<file path="config.mk">
export PLATFORM = asap7
export DESIGN_NAME = block_min_max_tracker_flat
export DESIGN_NICKNAME = d
export VERILOG_FILES = /design/src/rtl/block_min_max_tracker_if.sv /design/src/rtl/block_min_max_tracker.sv /design/src/flat_wrapper.sv
export SDC_FILE = /design/constraint.sdc
export NUM_CORES = 1
export LEC_CHECK = 0
export ABC_CLOCK_PERIOD_IN_PS = 410
export BUFFER_PORTS_ARGS = -buffer_cell BUFx2_ASAP7_75t_R
export CAP_MARGIN = 15
export CORE_MARGIN = 2.5
export CORE_UTILIZATION = 45
export CORNER = TC
export CTS_CLUSTER_SIZE = 25
export DETAILED_ROUTE_END_ITERATION = 10
export PLACE_DENSITY_LB_ADDON = 0.1
export SKIP_CTS_REPAIR_TIMING = 1
export SLEW_MARGIN = 20
export SYNTH_ARGS = -nofsm -noshare
export SYNTH_HDL_FRONTEND = slang
export SYNTH_SLANG_ARGS = --single-unit
</file>
<file path="constraint.sdc">
# times in ps, capacitances in fF
create_clock -name Clk -period 410 [get_ports Clk]
set_clock_uncertainty 20 [all_clocks]
set_input_delay 82 -clock Clk [delete_from_list [all_inputs] [get_ports Clk]]
set_output_delay 82 -clock Clk [all_outputs]
set_load 10 [all_outputs]
</file>
<file path="src/rtl/block_min_max_tracker_if.sv">
// Sample-in / block-result-out bus of the min/max tracker.
// The slave modport is the tracker; the master modport is the environment
// that supplies samples and consumes block results.
interface block_min_max_tracker_if #(
  parameter int W     = 8,
  parameter int IDX_W = 4,
  parameter int LEN_W = 5
);
  logic                    InputValid;
  logic signed [W-1:0]     InputData;
  logic                    InputReady;
  logic                    Flush;
  logic                    ResultValid;
  logic                    ResultReady;
  logic signed [W-1:0]     MinResult;
  logic signed [W-1:0]     MaxResult;
  logic        [IDX_W-1:0] MinIndex;
  logic        [IDX_W-1:0] MaxIndex;
  logic        [LEN_W-1:0] ResultLength;

  modport slave (
    input  InputValid, InputData, Flush, ResultReady,
    output InputReady, ResultValid, MinResult, MaxResult,
           MinIndex, MaxIndex, ResultLength
  );

  modport master (
    output InputValid, InputData, Flush, ResultReady,
    input  InputReady, ResultValid, MinResult, MaxResult,
           MinIndex, MaxIndex, ResultLength
  );
endinterface

</file>
<file path="src/rtl/block_min_max_tracker.sv">
// Streaming block min/max tracker.
// Accumulates signed samples into blocks of BLOCK_LENGTH and hands the block
// minimum, maximum, their in-block positions and the block length to a
// single registered result slot. A flush emits a partial block early.
// Only the block-completing sample (or a flush) needs a free slot, so the
// source is stalled only when a finished block would otherwise be lost.
module block_min_max_tracker #(
  parameter int INPUT_BIT_WIDTH = 8,
  parameter int BLOCK_LENGTH    = 16,
  parameter int IDX_W           = $clog2(BLOCK_LENGTH),
  parameter int LEN_W           = $clog2(BLOCK_LENGTH + 1)
) (
  input  logic                    Clk,
  input  logic                    ResetN,
  block_min_max_tracker_if.slave  bus
);

  // Accumulator state
  logic        [IDX_W-1:0]           r_count;
  logic signed [INPUT_BIT_WIDTH-1:0] r_min;
  logic signed [INPUT_BIT_WIDTH-1:0] r_max;
  logic        [IDX_W-1:0]           r_min_idx;
  logic        [IDX_W-1:0]           r_max_idx;

  // Result slot
  logic                              r_valid;
  logic signed [INPUT_BIT_WIDTH-1:0] r_res_min;
  logic signed [INPUT_BIT_WIDTH-1:0] r_res_max;
  logic        [IDX_W-1:0]           r_res_min_idx;
  logic        [IDX_W-1:0]           r_res_max_idx;
  logic        [LEN_W-1:0]           r_res_len;

  // Combinational control
  logic                              w_out_free;
  logic                              w_last;
  logic                              w_ready;
  logic                              w_accept;
  logic                              w_complete;
  logic                              w_flush_ok;
  logic                              w_emit;
  logic signed [INPUT_BIT_WIDTH-1:0] w_min_nxt;
  logic signed [INPUT_BIT_WIDTH-1:0] w_max_nxt;
  logic        [IDX_W-1:0]           w_min_idx_nxt;
  logic        [IDX_W-1:0]           w_max_idx_nxt;
  logic        [LEN_W-1:0]           w_len_nxt;

  // Handshake: only the block-completing sample depends on slot space,
  // so InputReady never looks at InputValid or InputData.
  assign w_out_free = !r_valid || bus.ResultReady;
  assign w_last     = (r_count == IDX_W'(BLOCK_LENGTH - 1));
  assign w_ready    = w_out_free || !w_last;
  assign w_accept   = bus.InputValid && w_ready;
  assign w_complete = w_accept && w_last;
  assign w_flush_ok = bus.Flush && w_out_free &&
                      ((r_count != IDX_W'(0)) || w_accept);
  assign w_emit     = w_complete || w_flush_ok;
  assign w_len_nxt  = LEN_W'(r_count) + (w_accept ? LEN_W'(1) : LEN_W'(0));

  // Running extrema including the sample accepted this cycle; strict
  // compares keep the earliest index on ties.
  always_comb begin
    w_min_nxt     = r_min;
    w_max_nxt     = r_max;
    w_min_idx_nxt = r_min_idx;
    w_max_idx_nxt = r_max_idx;
    if (w_accept) begin
      if (r_count == IDX_W'(0)) begin
        w_min_nxt     = bus.InputData;
        w_max_nxt     = bus.InputData;
        w_min_idx_nxt = IDX_W'(0);
        w_max_idx_nxt = IDX_W'(0);
      end else begin
        if (bus.InputData < r_min) begin
          w_min_nxt     = bus.InputData;
          w_min_idx_nxt = r_count;
        end else begin
          w_min_nxt     = r_min;
          w_min_idx_nxt = r_min_idx;
        end
        if (bus.InputData > r_max) begin
          w_max_nxt     = bus.InputData;
          w_max_idx_nxt = r_count;
        end else begin
          w_max_nxt     = r_max;
          w_max_idx_nxt = r_max_idx;
        end
      end
    end else begin
      w_min_nxt     = r_min;
      w_max_nxt     = r_max;
      w_min_idx_nxt = r_min_idx;
      w_max_idx_nxt = r_max_idx;
    end
  end

  // Accumulator: restart on emission, otherwise advance on each accept.
  always_ff @(posedge Clk or negedge ResetN) begin
    if (!ResetN) begin
      r_count   <= IDX_W'(0);
      r_min     <= '0;
      r_max     <= '0;
      r_min_idx <= IDX_W'(0);
      r_max_idx <= IDX_W'(0);
    end else if (w_emit) begin
      r_count   <= IDX_W'(0);
      r_min     <= w_min_nxt;
      r_max     <= w_max_nxt;
      r_min_idx <= w_min_idx_nxt;
      r_max_idx <= w_max_idx_nxt;
    end else if (w_accept) begin
      r_count   <= r_count + IDX_W'(1);
      r_min     <= w_min_nxt;
      r_max     <= w_max_nxt;
      r_min_idx <= w_min_idx_nxt;
      r_max_idx <= w_max_idx_nxt;
    end else begin
      r_count   <= r_count;
      r_min     <= r_min;
      r_max     <= r_max;
      r_min_idx <= r_min_idx;
      r_max_idx <= r_max_idx;
    end
  end

  // Result slot: load on emission (only ever when free), clear valid on a
  // plain drain, data fields hold otherwise.
  always_ff @(posedge Clk or negedge ResetN) begin
    if (!ResetN) begin
      r_valid       <= 1'b0;
      r_res_min     <= '0;
      r_res_max     <= '0;
      r_res_min_idx <= IDX_W'(0);
      r_res_max_idx <= IDX_W'(0);
      r_res_len     <= LEN_W'(0);
    end else if (w_emit) begin
      r_valid       <= 1'b1;
      r_res_min     <= w_min_nxt;
      r_res_max     <= w_max_nxt;
      r_res_min_idx <= w_min_idx_nxt;
      r_res_max_idx <= w_max_idx_nxt;
      r_res_len     <= w_len_nxt;
    end else if (r_valid && bus.ResultReady) begin
      r_valid       <= 1'b0;
    end else begin
      r_valid       <= r_valid;
    end
  end

  assign bus.InputReady   = w_ready;
  assign bus.ResultValid  = r_valid;
  assign bus.MinResult    = r_res_min;
  assign bus.MaxResult    = r_res_max;
  assign bus.MinIndex     = r_res_min_idx;
  assign bus.MaxIndex     = r_res_max_idx;
  assign bus.ResultLength = r_res_len;

endmodule

</file>
<file path="src/flat_wrapper.sv">
// flat-port wrapper written by rule: the top's interface ports become plain ports
module block_min_max_tracker_flat 
#(
  parameter int INPUT_BIT_WIDTH = 8,
  parameter int BLOCK_LENGTH    = 16,
  parameter int IDX_W           = $clog2(BLOCK_LENGTH),
  parameter int LEN_W           = $clog2(BLOCK_LENGTH + 1)
)
  (Clk, ResetN, bus_InputValid, bus_InputData, bus_Flush, bus_ResultReady, bus_InputReady, bus_ResultValid, bus_MinResult, bus_MaxResult, bus_MinIndex, bus_MaxIndex, bus_ResultLength);
  block_min_max_tracker_if #(.W((8)), .IDX_W(IDX_W), .LEN_W(LEN_W)) bus_i ();
  input  logic Clk;
  input  logic ResetN;
  input wire logic [$bits(bus_i.InputValid)-1:0] bus_InputValid;
  input wire logic [$bits(bus_i.InputData)-1:0] bus_InputData;
  input wire logic [$bits(bus_i.Flush)-1:0] bus_Flush;
  input wire logic [$bits(bus_i.ResultReady)-1:0] bus_ResultReady;
  output wire logic [$bits(bus_i.InputReady)-1:0] bus_InputReady;
  output wire logic [$bits(bus_i.ResultValid)-1:0] bus_ResultValid;
  output wire logic [$bits(bus_i.MinResult)-1:0] bus_MinResult;
  output wire logic [$bits(bus_i.MaxResult)-1:0] bus_MaxResult;
  output wire logic [$bits(bus_i.MinIndex)-1:0] bus_MinIndex;
  output wire logic [$bits(bus_i.MaxIndex)-1:0] bus_MaxIndex;
  output wire logic [$bits(bus_i.ResultLength)-1:0] bus_ResultLength;
  assign bus_i.InputValid = bus_InputValid;
  assign bus_i.InputData = bus_InputData;
  assign bus_i.Flush = bus_Flush;
  assign bus_i.ResultReady = bus_ResultReady;
  assign bus_InputReady = bus_i.InputReady;
  assign bus_ResultValid = bus_i.ResultValid;
  assign bus_MinResult = bus_i.MinResult;
  assign bus_MaxResult = bus_i.MaxResult;
  assign bus_MinIndex = bus_i.MinIndex;
  assign bus_MaxIndex = bus_i.MaxIndex;
  assign bus_ResultLength = bus_i.ResultLength;
  block_min_max_tracker #(.INPUT_BIT_WIDTH(INPUT_BIT_WIDTH), .BLOCK_LENGTH(BLOCK_LENGTH), .IDX_W(IDX_W), .LEN_W(LEN_W)) u_core (.Clk(Clk), .ResetN(ResetN), .bus(bus_i));
endmodule
</file>
---- Word level (Yosys, flattened, before mapping) ----
Index checks and enable logic that the tools add are counted.
Widths: inputs -> output; s select.
word-level totals
  register bits ........................... 58
  output and inout port bits .............. 31
  bits of input ports ..................... 13
  word-level logic and storage cells ...... 56
cells by class
  add/subtract/negate cells ............... 2
  reductions and logical operators ........ 15
  mux-type cells .......................... 25
  magnitude comparators ................... 2
  equality and inequality tests ........... 1
operator list
  cell                 count
  $mux 8               10
  $mux 4               12
  $gt 8x8->1           1
  $lt 8x8->1           1
  $add 4x5->5          1
  $logic_and 1x1->1    5
  $add 4x1->4 const B  1
  $eq 4x4->1 const B   1
  $logic_not 4->1      1
  $logic_or 1x1->1     4
  $reduce_bool 2->1    2
  $reduce_bool 4->1    1
  $mux 1               3
  $logic_not 1->1      2

---- Logic depth before layout (Yosys ltp) ----
  word-level depth ........................ 8
  depth in mapped cells ................... 9
  depth with buffers taken out ............ 6

---- Worst setup path before layout ----
Ideal clock, no wire load.
  kind .................................... input -> register
  start point ............................. in bus_InputData[6]
  end point ............................... reg u_core.r_res_max[1], in the netlist u_core.bus.MaxResult[1]
  required time ........................... 371.0 ps
  setup time .............................. 19.0 ps
  stages .................................. 9
  path buffers ............................ 3
  arrival ................................. 297.4 ps
  path slack .............................. 73.5 ps
  cells stage by stage .................... BUFx6f XOR2x2 AND4x1 AOI211x1 AO21x1 BUFx6f BUFx12f AOI21x1 OA31x2
on the way
  word-level cells in the longest chain between the ends .. 4
RTL lines
  item                  line                          RTL
  start, declared       flat_wrapper.sv:14            input wire logic [$bits(bus_i.InputData)-1:0] bus_InputData;
  $gt 8x8->1            block_min_max_tracker.sv:80   if (bus.InputData > r_max) begin
  $mux 8                block_min_max_tracker.sv:80
  $mux 8                block_min_max_tracker.sv:67   if (r_count == IDX_W'(0)) begin
  $mux 8                block_min_max_tracker.sv:66   if (w_accept) begin
  end signal, assigned  block_min_max_tracker.sv:138  r_res_max <= w_max_nxt;
  end, declared         block_min_max_tracker.sv:28   logic signed [INPUT_BIT_WIDTH-1:0] r_res_max;
Every way passes these cells.
A chain may end at the register's enable or synchronous reset.

---- Final worst setup path ----
  start point ............................. reg u_core.r_count[2]
  end point ............................... out bus_InputReady
on the way
  word-level cells in the longest chain between the ends .. 3
RTL lines
  item                    line                          RTL
  start, declared         block_min_max_tracker.sv:19   logic [IDX_W-1:0] r_count;
  start signal, assigned  block_min_max_tracker.sv:111  r_count <= r_count + IDX_W'(1);
  start signal, assigned  block_min_max_tracker.sv:117  r_count <= r_count;
  $eq 4x4->1              block_min_max_tracker.sv:50   assign w_last = (r_count == IDX_W'(BLOCK_LENGTH - 1));
  $logic_not 1->1         block_min_max_tracker.sv:51   assign w_ready = w_out_free || !w_last;
  $logic_or 1x1->1        block_min_max_tracker.sv:51
  end, declared           flat_wrapper.sv:17            output wire logic [$bits(bus_i.InputReady)-1:0] bus_InputReady;
Every way passes these cells.

==> summary.txt <==
Drt
  – First-pass iteration count of the detailed router: 3
  – Vias per cell: ~6.3
  – DRT Wirelength: a little over 900 um
  – Detail-routed net length per standard cell: between 1.5 and 2 um
  – Via count of the routed design: 3062
  – Remaining antenna violation count: 0
  – Drt first-iter violations: 117
  – # DRC: 0

Pwr
  – Worst vdd ir: about 5.3 mV
  – Internal power: 532.5 uW
  – Total design power: approximately 990 uW
  – Part of the power in combinational logic: ~55%
  – Static power due to leakage: around 0.034 uW
  – Switching part of the total: 46.29%
  – Switching pwr: approximately 460 uW
  – Share of total power in sequential cells: 32.7%
  – Cell Pwr Density: 17770 mW/mm^2
  – Clk pwr share: 12.4%

Logic synthesis
  – Number of library cell types mapped by synthesis: between 40 and 50
  – Fraction of synthesized cell area taken by the top area cell type: a little under half
  – Combinational family with the most area after synthesis: compound AO/OA/AOI/OAI gates
  – Cell type with the highest aggregate area in the netlist: DFFASRHQNx1
  – Top cells by count, synth: 58 x DFFASRHQNx1, 43 x INVx1, 24 x AO21x1, 16 x NAND2x1, 16 x OR2x2
  – Most numerous cell in the Yosys netlist: DFFASRHQNx1
  – Flop and latch count out of synthesis: 58
  – Ys flop type: DFFASRHQNx1
  – Fraction of the mapped netlist area in compound gates: about a quarter
  – Yosys warning count: 1
  – Cell area after synthesis: between 40 and 50 um^2
  – Mapped Avg Cell Area: around 0.16 um^2
  – Asr flop ratio synth: between 90% and 100%
  – Share of synthesized area occupied by flip-flops and latches: a little under half
  – Share of synthesized cell area in and, or, nand and nor gates: 16.02%
  – Parity-gate share of the synthesized area counting xor and xnor cells: a little over 4%
  – Top cells by area in the synthesized netlist: DFFASRHQNx1 47%, AO21x1 4.5%, INVx1 4.0%, OA31x2 3.2%, NAND2x1 3.0%
  – Cell count after synthesis: slightly above 300
  – Adder and majority gate portion of the synthesized area: 0%

Clock network
  – Clock buffers created by TritonCTS: 9
  – Clk sink count: 58
  – Depth of the CTS H-tree: 3
  – Largest buffer count on any clock path: 2
  – CTS tree: built
  – Clock latency on the worst-skew pair: about 63 ps
  – Buffer type at the clock tree root: BUFx2
  – Clock Pin Slew Worst Setup and Hold Paths: roughly 33 ps

Placement
  – Buffers added on ports: 43
  – Detailed placer's ending HPWL: about 700 um
  – Global placer's final weighted congestion: ~0.5

Outcome
  – Run status: complete, no violations

Floorplanning
  – Area of the die: approximately 230 um^2
  – Core region area: ~100 um^2
  – Height of the chip: between 15 and 20 um
  – Starting density of the core: 46.49%
  – Die outline width: between 15 and 20 um
  – Number of cell rows: 37
  – Count of boundary I/O pins: 44

Timing
  – Number of setup violations in the final report: 0
  – Count of pins over their slew limit: 0
  – Worst slew margin relative to its limit: 65.59%
  – Hold_ws: between 20 and 25 ps
  – Number of failing hold endpoints at the final stage: 0
  – Max frequency: 2703 MHz
  – Total Neg Setup Slack: 0 ps
  – Ratio of final minimum period to clock period: roughly 90%
  – Final critical path time including I/O delays and setup: about 370 ps
  – Unrepaired setup endpoints after global routing: no
  – Actual slew at the worst max-slew pin: about 110 ps

Worst setup path
  – Worst setup path category: reg2out
  – Reg-to-reg startpoint: u_core.r_count[2]$_DFFE_PN0P_
  – Data required time of the critical path: between 300 and 400 ps
  – Critical R2R Capture: u_core.bus.MaxIndex[0]$_DFFE_PN0P_
  – Arrival time at the worst endpoint: about 270 ps
  – Worst R2R Setup Slack: roughly 43 ps
  – Endpoint kind of the worst setup timing path: output port
  – Crit-path max FO: 5
  – Crit path launch type: flip-flop
  – Cell count of the worst reg-to-reg path: 7

Finish
  – Layout cell share with drive strength beyond 1: between 30% and 40%
  – Layout overhead on the synthesized area: 18.34%
  – Antenna Diode Count: 0
  – Number of nets in the layout: ~420

Global routing
  – Overall fraction of global-route tracks in use: under 10%
  – First-pass GRT wire length: 1486 um
  – Number of global-route vias before repair: between 2000 and 3000
  – Total congestion overflow: 0
  – Pin count of the biggest net entering global routing: 36

Worst hold path
  – Worst min-delay path class: in2async

Flow run
  – Number of maximum-capacitance constraint violations: 0
## cell families after synthesis
family | after synthesis
AO/OA/AOI/OAI | 90
flip-flops | 58
AND/OR/NAND/NOR | 81
XOR/XNOR | 12
other | 1
buffers and inverters | 60
## power groups by stage
stage | clock network, uW | registers, uW | logic [uW]
CTS | 125 | 325 | 549
floorplan | 0 | 323 | 484
global route | 131 | 330 | 568
detailed placement | 0 | 330 | 548
finish | 123 | 325 | 544
global placement | 0 | 331 | 542
## flip-flops by register name, summed over array words and instances (netlist names)
register / count
u_core.bus.MaxResult: 8
u_core.bus.MinResult: 8
u_core.r_max: 8
u_core.r_min: 8
u_core.bus.ResultLength: 5
u_core.bus.MaxIndex: 4
u_core.bus.MinIndex: 4
u_core.r_count: 4
u_core.r_max_idx: 4
u_core.r_min_idx: 4
u_core.bus.ResultValid: 1
## cell usage in the layout (no fill, tap or decap), types with 3 or more instances in the layout
master	count
AND2x2	10
AND3x1	15
AND4x1	3
AO21x1	24
AO22x1	5
AO31x2	4
AO32x1	8
AOI211x1	3
AOI21x1	9
BUFx2	53
BUFx3	5
BUFx8	3
DFFASRHQNx1	58
INVx1	43
NAND2x1	16
NOR2x1	12
OA211x2	3
OA21x2	6
OA22x2	7
OA31x2	7
OAI21x1	5
OAI22x1	4
OR2x2	16
OR3x1	3
TIEHIx1	58
XOR2x2	8
## final cells by class
| cell class | count | area [um^2] |
|---|---|---|
| Clock buffer | 13 | 1.385 |
| Fill cell | 583 | 45.62 |
| Timing Repair Buffer | 52 | 4.316 |
| Multi-Input combinational cell | 183 | 21.30 |
| Tap cell | 74 | 2.158 |
| Sequential cell | 58 | 21.99 |
| Inverter | 43 | 1.881 |
| Tie cell | 58 | 2.537 |
| Clock inverter | 3 | 0.2333 |
## how the worst max path moves through the flow
stage	cells past startpoint	slack, ps	start	endpoint
after detailed placement	8	33	bus_InputData[0]	u_core.bus.MaxResult[0]$_DFFE_PN0P_
after global routing	3	25	u_core.r_count[2]$_DFFE_PN0P_	bus_InputReady
after CTS	3	37	u_core.r_count[3]$_DFFE_PN0P_	bus_InputReady
final	3	40	u_core.r_count[2]$_DFFE_PN0P_	bus_InputReady
after global placement	8	37	bus_InputData[0]	u_core.bus.MaxResult[0]$_DFFE_PN0P_
after floorplan	9	74	bus_InputData[6]	u_core.bus.MaxResult[1]$_DFFE_PN0P_
## routing by layer
metal  part of all wire, %  wire length [um]  vias to the layer above  global-route usage (%)
M3                      47               441                      128                   9.683
M5                     3.7                34                        0                   1.996
M2                      39               367                     1730                   10.58
M1                       -                 -                     1174                       -
M7                       0                 0                        -                       0
M4                     9.1                85                       30                   2.438
M6                       0                 0                        0                       0
## stage by stage
stage,cell area [um^2],std cells,setup WS [ps],util [%]
floorplan,49.64,359,73.52,-
global placement,53.58,465,36.62,52.83
detailed placement,54.11,467,33.18,53.35
CTS,55.72,483,37.15,54.95
global route,55.80,484,25.37,55.02
finish,55.80,484,40.09,55.02
## worst max-delay path: stages, from the launching register on
cell and delay, ps:
DFFASRHQNx1 85, OR4x1 53, OR2x2 29, BUFx2 36
Note: power is estimated with default switching activity, not from simulation.
